<file path="src/rtl/scan_seq_pkg.sv">
// Shared definitions for the scan-access sequencer: FSM state encoding and
// request mode constants.
package scan_seq_pkg;

  typedef logic [2:0] state_t;

  localparam state_t ST_IDLE  = 3'd0;
  localparam state_t ST_DRAIN = 3'd1;
  localparam state_t ST_SETUP = 3'd2;
  localparam state_t ST_SHIFT = 3'd3;
  localparam state_t ST_EXIT  = 3'd4;
  localparam state_t ST_RESP  = 3'd5;

  localparam logic MODE_DUMP = 1'b0;
  localparam logic MODE_LOAD = 1'b1;

endpackage

</file>
<file path="src/rtl/scan_shift_reg.sv">
// Capture register for the scan snapshot: cleared on request accept, one bit
// written per shift cycle at the given index, held otherwise.
module scan_shift_reg #(
  parameter int W  = 16,
  parameter int IW = $clog2(W)
) (
  input  logic          clk,
  input  logic          reset,
  input  logic          clr_i,
  input  logic          we_i,
  input  logic [IW-1:0] idx_i,
  input  logic          bit_i,
  output logic [W-1:0]  data_o
);

  logic [W-1:0] data_q;

  always_ff @(posedge clk) begin
    if (reset || clr_i) begin
      data_q <= '0;
    end else if (we_i) begin
      data_q[idx_i] <= bit_i;
    end
  end

  assign data_o = data_q;

endmodule

</file>
<file path="src/rtl/scan_seq_ctrl.sv">
// Scan-access sequencer: drains the in-flight DUT op, shifts the scan chain
// CHAIN_LEN times (DUMP recirculates, LOAD drives a pattern) and returns sout.
// Handshakes: a transfer happens on the rising edge where valid & ready are
// both 1; req side is ready only in IDLE, resp_val holds with stable data
// until resp_rdy.
module scan_seq_ctrl
  import scan_seq_pkg::*;
#(
  parameter int CHAIN_LEN     = 16,
  parameter int DRAIN_TIMEOUT = 64
) (
  input  logic                 clk,
  input  logic                 reset,
  input  logic                 req_val,
  output logic                 req_rdy,
  input  logic                 req_mode,
  input  logic [CHAIN_LEN-1:0] req_data,
  output logic                 resp_val,
  input  logic                 resp_rdy,
  output logic [CHAIN_LEN-1:0] resp_data,
  output logic                 resp_err,
  input  logic                 dut_busy,
  output logic                 hold_op,
  output logic                 sen,
  output logic                 scan_ce,
  output logic                 sin,
  input  logic                 sout,
  output logic [2:0]           dbg_state
);

  localparam int TW = $clog2(DRAIN_TIMEOUT + 1);
  localparam int KW = $clog2(CHAIN_LEN);

  state_t               state_q, state_d;
  logic [TW-1:0]        tcnt_q, tcnt_d;
  logic [KW-1:0]        kcnt_q, kcnt_d;
  logic                 mode_q, mode_d;
  logic [CHAIN_LEN-1:0] data_q, data_d;
  logic                 err_q, err_d;
  logic                 accept;
  logic                 drain_to;

  assign accept   = (state_q == ST_IDLE) && req_val;
  assign drain_to = (state_q == ST_DRAIN) && dut_busy &&
                    (tcnt_q == TW'(DRAIN_TIMEOUT - 1));

  always_ff @(posedge clk) begin
    if (reset) begin
      state_q <= ST_IDLE;
      tcnt_q  <= '0;
      kcnt_q  <= '0;
      mode_q  <= MODE_DUMP;
      data_q  <= '0;
      err_q   <= 1'b0;
    end else begin
      state_q <= state_d;
      tcnt_q  <= tcnt_d;
      kcnt_q  <= kcnt_d;
      mode_q  <= mode_d;
      data_q  <= data_d;
      err_q   <= err_d;
    end
  end

  always_comb begin
    state_d = state_q;
    case (state_q)
      ST_IDLE:  if (req_val) state_d = ST_DRAIN;
      ST_DRAIN: begin
        if (!dut_busy)     state_d = ST_SETUP;
        else if (drain_to) state_d = ST_RESP;
      end
      ST_SETUP: state_d = ST_SHIFT;
      ST_SHIFT: if (kcnt_q == KW'(CHAIN_LEN - 1)) state_d = ST_EXIT;
      ST_EXIT:  state_d = ST_RESP;
      ST_RESP:  if (resp_rdy) state_d = ST_IDLE;
      default:  state_d = ST_IDLE;
    endcase
  end

  // Timeout counter restarts on every DRAIN entry and saturates; shift index
  // restarts in SETUP and stops at the last bit.
  always_comb begin
    tcnt_d = tcnt_q;
    kcnt_d = kcnt_q;
    mode_d = mode_q;
    data_d = data_q;
    err_d  = err_q;
    if (state_q == ST_IDLE) tcnt_d = '0;
    if ((state_q == ST_DRAIN) && dut_busy && (tcnt_q != TW'(DRAIN_TIMEOUT)))
      tcnt_d = tcnt_q + 1'b1;
    if (state_q == ST_SETUP) kcnt_d = '0;
    if ((state_q == ST_SHIFT) && (kcnt_q != KW'(CHAIN_LEN - 1)))
      kcnt_d = kcnt_q + 1'b1;
    if (accept) begin
      mode_d = req_mode;
      data_d = req_data;
      err_d  = 1'b0;
    end
    if (drain_to) err_d = 1'b1;
  end

  always_comb begin
    req_rdy   = (state_q == ST_IDLE);
    hold_op   = (state_q != ST_IDLE);
    sen       = (state_q == ST_SETUP) || (state_q == ST_SHIFT);
    scan_ce   = (state_q == ST_SHIFT);
    resp_val  = (state_q == ST_RESP);
    resp_err  = err_q;
    dbg_state = state_q;
    sin       = 1'b0;
    if (state_q == ST_SHIFT)
      sin = (mode_q == MODE_LOAD) ? data_q[kcnt_q] : sout;
  end

  scan_shift_reg #(.W(CHAIN_LEN), .IW(KW)) u_capture (
    .clk    (clk),
    .reset  (reset),
    .clr_i  (accept),
    .we_i   (state_q == ST_SHIFT),
    .idx_i  (kcnt_q),
    .bit_i  (sout),
    .data_o (resp_data)
  );

endmodule

</file>
<file path="config.mk">
export PLATFORM = ihp-sg13g2
export DESIGN_NAME = scan_seq_ctrl
export DESIGN_NICKNAME = d
export VERILOG_FILES = /design/src/rtl/scan_seq_pkg.sv /design/src/rtl/scan_shift_reg.sv /design/src/rtl/scan_seq_ctrl.sv
export SDC_FILE = /design/constraint.sdc
export NUM_CORES = 1
export LEC_CHECK = 0
export BUFFER_PORTS_ARGS = -buffer_cell sg13g2_buf_4
export CELL_PAD_IN_SITES_DETAIL_PLACEMENT = 1
export CELL_PAD_IN_SITES_GLOBAL_PLACEMENT = 1
export CORE_ASPECT_RATIO = 1.1
export CORE_MARGIN = 24
export CORE_UTILIZATION = 45
export CTS_CLUSTER_DIAMETER = 60
export DETAILED_ROUTE_END_ITERATION = 6
export PLACE_DENSITY_LB_ADDON = 0.1
export SLEW_MARGIN = 20
export SYNTH_ARGS = -nofsm -noshare
export SYNTH_HDL_FRONTEND = slang
export SYNTH_HIERARCHICAL = 1
export SYNTH_SLANG_ARGS = --single-unit
</file>
<file path="constraint.sdc">
create_clock -name clk -period 1.45 [get_ports clk]
set_input_delay 0.145 -clock clk [delete_from_list [all_inputs] [get_ports clk]]
set_output_delay 0.145 -clock clk [all_outputs]
set_load 0.005 [all_outputs]
</file>
==> run metrics, run 1 <==
Lkg Pwr 242 nW; Via density 5.44; crit path kind reg -> out; final estimated routing congestion in global placement 0.484; min cycle time layout 1410 ps; IO Pins 49; Area contributors post-synth dfrbpq_1 (51%), mux2_1 (7.4%), nand2_1 (6.3%), a21oi_1 (5.3%), mux4_1 (4.1%); final hold vios 0; wire per inst 24.3 um; switching power 621 uW; final slew viol count 0; overall power 2.97 mW; mapped cell area 4640 um2; path type of the worst min-delay path in -> reg; CTS buffer count 9; die footprint 22400 um2; syn_area_per_cell 17.6 um2; GRT overflow 0; DIE WIDTH 145 um; fin util 0.592; WL final 9220 um; Seq/Total Area, Yosys 0.506; Worst Max-Slew Pin Slew 295 ps; register share of total power 0.656; Internal 2.35 mW; CP Data Required Time 1310 ps; Reg clk slew, reported paths 50 ps; max-fanout violation count 0; top-area cell type share of the netlist area 0.506; max_cap viols 0; synth unique cells 34; first-pass GRT wire length 14800 um; antenna-violating nets left 0; skew final 5.59 ps; Max FO, Critical Path 6; site row count 27; Initial Util 0.472; Pwr Density 509 nW/um2; Antenna Cells 0; number of remaining DRC errors 0; Slew HR 0.882; Min-Delay Path Depth 2; routed vias 2069; cts hold-fix bufs 0; hpwl dp 7500 um; fin crit share 0.973; number of port buffers 48; area grow syn2layout 25.6%; die height 155 um; Gate power share 0.168; Tot GR Track Use 0.0587; outcome finished clean; DRT iter0 DRCs 108; CTS tree built; Worst Setup Start Kind flop; RSZ-0062 raised after global routing yes; Yosys reg bits 48; Sw Share 0.209; Clock Sinks 48; CORE AREA 9850 um2; clock network power share 0.176; R2R cell count 6; clock tree buffer depth 2; Synth Instances 264; endpoint type of the worst setup path primary output; H-tree depth 3; root buffer cell buf_4; fmax 0.709 GHz; largest net degree at the start of global routing 9; DRT Pass-1 Iters 4; vias in the first global route 2261; Synth warnings 4; initial antenna violation count 0; nets@finish 405; largest area contributor in the netlist dfrbpq_1; peak supply drop 5810 uV; Clock Latency Late Sink 240 ps; WP data arrival 1270 ps; Tap Count 0; setup violators final 0; share of layout cells above drive strength 1 0.192
final timing paths:
path,startpoint,end,slack [ps]
setup reg to reg,dbg_state[1],u_capture/data_o[5],130
setup / recovery,kcnt_q[2],sin,40
hold / removal,reset,mode_q,50
hold reg to reg,data_q[12],data_q[12],310
cell families after synthesis:
kind of cell / after synthesis / share of synthesized area
xor gates and xnor gates: 1 / 0.00313
AOI/OAI and AO/OA: 44 / 0.0925
DFF: 48 / 0.506
buffers and inverters: 20 / 0.0473
muxes: 24 / 0.115
and+or+nand+nor: 125 / 0.232
other: 2 / 0.00313
worst max-delay path: stages, from the launching register on:
cell and delay, ps:
dfrbpq_2 270, mux4_1 270, mux4_1 200, mux2_1 130
and2_2 100, buf_4 70
cell type report:
class,count,area [um2]
Tie cell,48,348
Sequential cell,48,2360
Timing Repair Buffer,73,880
Multi-Input combinational cell,194,2060
Inverter,8,58.1
Clock buffer,9,131
Fill cell,674,4010
power groups by stage:
| stage | registers [mW] | clock network [mW] | logic, mW |
|---|---|---|---|
| 2_1_floorplan | 1.96 | 0 | 0.324 |
| 3_3_place_gp | 1.97 | 0 | 0.487 |
| 3_5_place_dp | 1.97 | 0 | 0.498 |
| 4_1_cts | 1.95 | 0.538 | 0.499 |
| 5_1_grt | 1.95 | 0.584 | 0.564 |
| 6_report | 1.95 | 0.521 | 0.499 |
sequential cells by signal (all words and copies together), names as in the netlist:
| signal | count |
|---|---|
| tcnt_q | 7 |
| mode_q | 1 |
| resp_err | 1 |
| kcnt_q | 4 |
| u_capture/data_o | 16 |
| data_q | 16 |
| dbg_state | 3 |
cells in the final DEF, fill, tap and decap left out, types with 3 or more instances in the layout:
cell | synthesis | final
nand3_1 | 6 | 6
mux4_1 | 5 | 5
inv_1 | 4 | 4
and2_1 | 21 | 20
o21ai_1 | 8 | 8
a221oi_1 | 3 | 3
buf_1 | 6 | 24
nand2b_1 | 7 | 7
nor2_1 | 19 | 19
mux2_1 | 19 | 19
a21oi_1 | 27 | 27
tiehi | 2 | 48
a22oi_1 | 4 | 4
nand3b_1 | 3 | 3
nand2_1 | 40 | 40
nor3_1 | 14 | 14
buf_4 | 1 | 57
nand2_2 | 3 | 3
dfrbpq_1 | 48 | 46
per-stage QoR:
| stage | hold WS, ps | cell area [um2] | worst slack [ps] | instances | TNS [ps] |
|---|---|---|---|---|---|
| global route | 27.6 | 5830 | -31.6 | 380 | -31.6 |
| global placement | 288 | 5680 | 126 | 368 | 0 |
| finish | 52.0 | 5830 | 39.2 | 380 | 0 |
| CTS | 42.8 | 5810 | 7.31 | 377 | 0 |
| floorplan | 251 | 4980 | 143 | 310 | 0 |
| detailed placement | 291 | 5680 | 112 | 368 | 0 |
what timing repair did:
item | CTS | global route
resized for setup | 2 | 1
setup buffers | 0 | 3
setup endpoints to repair | 1 | 14
pin swaps | 0 | 1
per-layer routing:
| metal | vias up | track usage | share of wire | wire [um] |
|---|---|---|---|---|
| Metal1 | 1142 | - | - | - |
| Metal2 | 919 | 0.171 | 0.61 | 5650 |
| Metal3 | 8 | 0.0757 | 0.38 | 3500 |
| Metal4 | 0 | 0 | 0.0078 | 72 |
| Metal5 | - | 0 | 0 | 0 |
synth_stat cells:
| cell | n |
|---|---|
| or4_1 | 1 |
| mux4_1 | 5 |
| nand2_2 | 3 |
| nor3_1 | 14 |
| nor2_2 | 2 |
| a21o_1 | 2 |
| nor4_1 | 2 |
| buf_4 | 1 |
| mux2_1 | 19 |
| buf_8 | 4 |
| inv_2 | 2 |
| a221oi_1 | 3 |
| nand2_1 | 40 |
| nor2b_1 | 1 |
| nand2b_2 | 1 |
| buf_1 | 6 |
| and3_1 | 1 |
| o21ai_1 | 8 |
| a22oi_1 | 4 |
| dfrbpq_1 | 48 |
| buf_2 | 1 |
| nand3_1 | 6 |
| inv_4 | 2 |
| nand4_1 | 2 |
| a21oi_1 | 27 |
| nor3_2 | 1 |
| xor2_1 | 1 |
| tiehi | 2 |
| nand3b_1 | 3 |
| nor2_1 | 19 |
| and3_2 | 1 |
| nand2b_1 | 7 |
| inv_1 | 4 |
| and2_1 | 21 |
(Power assumes the default switching activity.)
==> run 2: changes to the inputs <==
--- a/config.mk
+++ b/config.mk
@@ -5,10 +5,10 @@
 export SDC_FILE = /design/constraint.sdc
 export NUM_CORES = 1
 export LEC_CHECK = 0
-export BUFFER_PORTS_ARGS = -buffer_cell sg13g2_buf_4
+export BUFFER_PORTS_ARGS = -buffer_cell sg13g2_buf_2
 export CELL_PAD_IN_SITES_DETAIL_PLACEMENT = 1
 export CELL_PAD_IN_SITES_GLOBAL_PLACEMENT = 1
-export CORE_ASPECT_RATIO = 1.1
+export CORE_ASPECT_RATIO = 0.7
 export CORE_MARGIN = 24
 export CORE_UTILIZATION = 45
 export CTS_CLUSTER_DIAMETER = 60
==> run 2 against run 1 <==
Count of clock-buffer cells in the layout unchanged. Via count increased by 4.2%. Clock power about the same. Final cell count increased by 1.8%. Critical path depth is the same. Die area rose by 0.64%. Worst setup slack gained 33 ps. Register-to-register slack worse by 30 ps. Global-route usage up 0.22 points. Hold slack improved by 24 ps. Clock skew up 6.1 ps. Largest power group unchanged. Highest routed layer is now Metal5.
==> run metrics, run 2 (synthesis results as in run 1) <==
min cycle time layout 1380 ps; nets@finish 412; most common cell after layout, fill and taps aside buf_2; Initial Util 0.484; commonest non-fill, non-tap cells in the layout buf_2 (49), tiehi (48), dfrbpq_1 (46); number of port buffers 48; CTS tree built; Lkg Pwr 230 nW; final slew viol count 0; GRT overflow 0; largest net degree at the start of global routing 9; Slew HR 0.885; outcome finished clean; DRT Pass-1 Iters 4; setup tns final 0 ps; skew final 11.7 ps; Pwr Density 520 nW/um2; clock tree buffer depth 2; CP max-delay cell dfrbpq_2; final hold vios 0; Tot GR Track Use 0.0609; site row count 21; antenna-violating nets left 0; worst-path cell chain mux4_1 -> mux4_1 -> mux2_1 -> and2_1 -> buf_2; setup violators final 0; most frequent CP cell mux4_1; CORE AREA 9600 um2; fmax 0.726 GHz; endpoint type of the worst setup path primary output; Worst Max-Slew Pin Slew 289 ps; CP max stage delay 250 ps; Worst Setup Start Kind flop; WP data arrival 1230 ps; share of layout cells above drive strength 1 0.191; cts hold-fix bufs 0; number of remaining DRC errors 0; Via density 5.57; final instance area 5640 um2; fin crit share 0.950; hpwl dp 7700 um; Tap Count 0; WL final 9820 um; Clock Latency Late Sink 240 ps; max-fanout violation count 0; wire per inst 25.4 um; vias in the first global route 2378; crit path kind reg -> out; DIE WIDTH 169 um; fin util 0.587; CP Data Required Time 1310 ps; DRT iter0 DRCs 91; max_cap viols 0; peak supply drop 7760 uV; Buf/Inv on CP 1; path type of the worst min-delay path in -> reg; placed cell areas 5430 um2; IO Pins 49; Antenna Cells 0; H-tree depth 3; first-pass GRT wire length 15400 um; initial antenna violation count 0; Max FO, Critical Path 5; CTS buffer count 9; Reg clk slew, reported paths 50 ps; Clock Sinks 48; root buffer cell buf_4; area grow syn2layout 21.3%; die height 133 um; die footprint 22500 um2; routed vias 2155; final estimated routing congestion in global placement 0.503; RSZ-0062 raised after global routing no; largest delay contributor family on the critical path multiplexers
## run 2: cell count changes in the layout (fill, tap and decap cells not counted)
cell,delta
buf_4,-46
and2_1,+1
buf_1,+5
and2_2,-1
buf_2,+48
## run 2: metrics by stage
stage               std cells  hold WS (ps)  total power [mW]  worst slack (ps)
finish                    387          75.9              2.93              72.3
global route              387          55.9              3.06             0.628
CTS                       379          64.3              2.94              34.9
detailed placement        370           297              2.43              97.2
global placement          370           289              2.42               154
floorplan                 310           251              2.28               143
## run 2: layout make-up
cell class	count	area [um2]
clock buffers	9	131
fillers	672	3970
inverters	8	58.1
multi-input cells	194	2060
flip-flops and latches	48	2360
tie cells	48	348
repair buffers	80	684
## run 2: final timing paths
check / to / start / slack [ps] / depth (start not counted)
max: sin / kcnt_q[2] / 70 / 5
min: data_q[7] / req_data[7] / 80 / 3
max reg2reg: u_capture/data_o[1] / dbg_state[2] / 100 / 8
min reg2reg: data_q[14] / data_q[14] / 310 / 2
## run 2: tightest hold or removal path, cell delays in order
cell	delay, ps
buf_2	60
nand2_1	30
a21oi_1	50
## run 2: routing by layer
metal   GRT usage  vias to the layer above  wire, um
Metal1          -                     1157         -
Metal2      0.145                      975      5040
Metal3      0.103                       21      4690
Metal4          0                        2        75
Metal5          0                        -         5
## run 2: power by group
group	switching [mW]	internal, mW
registers	0.0436	1.90
logic	0.288	0.177
clock network	0.293	0.228
total	0.624	2.31
## run 2: repair_timing
action                                  4_1_cts  5_1_grt
pin swaps                                     0        0
resized for setup                             2        1
endpoints found under the hold margin         0        0
setup buffers                                 0        8
endpoints found under the setup margin        1        5
cloned                                        0        0
==> run 3: changes to the inputs <==
--- a/config.mk
+++ b/config.mk
@@ -5,12 +5,13 @@
 export SDC_FILE = /design/constraint.sdc
 export NUM_CORES = 1
 export LEC_CHECK = 0
+export ABC_AREA = 1
 export BUFFER_PORTS_ARGS = -buffer_cell sg13g2_buf_2
 export CELL_PAD_IN_SITES_DETAIL_PLACEMENT = 1
 export CELL_PAD_IN_SITES_GLOBAL_PLACEMENT = 1
 export CORE_ASPECT_RATIO = 0.7
 export CORE_MARGIN = 24
-export CORE_UTILIZATION = 45
+export CORE_UTILIZATION = 43
 export CTS_CLUSTER_DIAMETER = 60
 export DETAILED_ROUTE_END_ITERATION = 6
 export PLACE_DENSITY_LB_ADDON = 0.1
==> run 3 against run 2 <==
Hold slack worse by 19 ps. Die area increased by 5.7%. Synthesized area increased by 3.6%. Final area increased by 2.8%. Worst setup slack gained 56 ps. Largest cell class unchanged. Largest power group unchanged.
==> run metrics, run 3 <==
outcome finished clean; Yosys reg bits 48; nets@finish 488; initial antenna violation count 0; Commonest cells post-synth nand2_1 (73), dfrbpq_1 (48), inv_1 (41), a21oi_1 (38), nor2_1 (38); largest net degree at the start of global routing 9; CTS buffer count 9; Worst Setup Start Kind flop; Worst Max-Slew Pin Slew 214 ps; CP max-delay cell dfrbpq_2; peak supply drop 25900 uV; root buffer cell buf_4; prevailing post-synth register cell dfrbpq_1; Pwr Density 546 nW/um2; setup violators final 0; fin crit share 0.911; final estimated routing congestion in global placement 0.515; syn_area_per_cell 13.8 um2; fin util 0.552; most common cell in the synthesized netlist nand2_1; Clock Sinks 48; clock tree buffer depth 2; cts hold-fix bufs 0; mux contribution to synthesized area 0; hpwl dp 8380 um; min cycle time layout 1320 ps; # fillers 771; site row count 22; CP max stage delay 240 ps; Synth Instances 348; wire per inst 22.5 um; DRT Pass-1 Iters 4; final slew viol count 0; most frequent CP cell nor2_1; XOR/XNOR Fraction of Synth Area 0.00302; largest delay contributor family on the critical path simple AND/OR/NAND/NOR gates; Max FO, Critical Path 8; WL final 10400 um; share of layout cells above drive strength 1 0.194; WP data arrival 1180 ps; Slew HR 0.915; Area contributors post-synth dfrbpq_1 (49%), nand2_1 (11%), a21oi_1 (7.2%), nor2_1 (5.7%), o21ai_1 (4.9%); IO Pins 49; GRT overflow 0; area fraction in and, or, nand and nor cells after synthesis 0.293; Clock Latency Late Sink 230 ps; synth unique cells 27; Hold WS 56.8 ps; overall power 3.16 mW; vias in the first global route 2655; routed vias 2458; path type of the worst min-delay path in -> reg; fin worst setup slack 129 ps; largest family of logic cells by synthesized area simple AND/OR/NAND/NOR gates; setup tns final 0 ps; crit path kind reg -> out; die footprint 23800 um2; Buf/Inv on CP 2; largest area contributor in the netlist dfrbpq_1; fmax 0.757 GHz; final hold vios 0; H-tree depth 3; first-pass GRT wire length 16600 um; max_cap viols 0; worst slack, placed 110 ps; Tot GR Track Use 0.0613; CTS tree built; area grow syn2layout 20.3%; Synth warnings 4; Lkg Pwr 267 nW; worst-path cell chain buf_2 -> nor2_1 -> nor2_1 -> nand2_1 -> nand2_1 -> nor2_1 -> nor2_1 -> nor2_1 -> a21oi_1 -> buf_2; antenna-violating nets left 0; Via density 5.31; number of remaining DRC errors 0; die height 137 um; DIE WIDTH 174 um; max-fanout violation count 0; Tap Count 0; Seq/Total Area, Yosys 0.489; Antenna Cells 0; DRT iter0 DRCs 91; most common cell after layout, fill and taps aside nand2_1; CORE AREA 10500 um2; commonest non-fill, non-tap cells in the layout nand2_1 (73), buf_2 (51), tiehi (48); Reg clk slew, reported paths 50 ps; skew final 3.93 ps; mapped cell area 4810 um2; top-area cell type share of the netlist area 0.489; RSZ-0062 raised after global routing no; endpoint type of the worst setup path primary output; post-synthesis compound-gate area fraction 0.135; Initial Util 0.459; number of port buffers 48; CP Data Required Time 1310 ps
## run 3: kinds of logic (layout without fill, tap and decap cells)
family,after synthesis,in the layout
other,2,48
AOI/OAI and AO/OA,70,70
xor gates and xnor gates,1,1
buffers and inverters,56,125
DFF,48,48
and+or+nand+nor,171,171
## run 3: what timing repair did
item / 4_1_cts / 5_1_grt
endpoints found under the setup margin: 1 / 6
setup buffers: 0 / 1
pin swaps: 0 / 1
resized for setup: 1 / 4
endpoints found under the hold margin: 0 / 0
## run 3: cell type report
type | count | area [um2] | share of cell area
sequential | 48 | 2350 | 0.406
clock buffer | 9 | 131 | 0.0226
multi-input combinational | 242 | 2080 | 0.358
inverter | 47 | 274 | 0.0473
timing repair buffer | 69 | 610 | 0.105
tie | 48 | 348 | 0.0602
## run 3: stage by stage
| step | cells | instance area, um2 |
|---|---|---|
| after floorplan | 394 | 5150 |
| after global placement | 453 | 5630 |
| after detailed placement | 453 | 5630 |
| after CTS | 462 | 5760 |
| after global routing | 463 | 5790 |
| final | 463 | 5790 |
## run 3: worst reg2reg max path, delay by kind of cell (launching register included)
kind            cells  stage delay (ps)
flops               1              250
simple gates        2              250
buf+inv             3              470
compound gates      2              190
## run 3: worst paths after layout
check | start | end | slack (ps) | cells after the start
max | kcnt_q[2] | sin | 130 | 10
min | reset | kcnt_q[2] | 60 | 2
min reg2reg | u_capture/data_o[4] | u_capture/data_o[4] | 290 | 2
max reg2reg | dbg_state[2] | data_q[9] | 170 | 7
## run 3: report_power, final
group | switching, mW | internal [mW] | total (mW)
Sequential | 0.0655 | 1.98 | 2.05
Combinational | 0.382 | 0.219 | 0.601
Clock | 0.286 | 0.228 | 0.514
Total | 0.733 | 2.43 | 3.16
## run 3: per-layer routing
layer,up-vias,GRT usage,wire [um]
Metal5,-,0,0
Metal2,1099,0.148,5380
Metal4,0,0,175
Metal3,30,0.103,4860
Metal1,1329,-,-
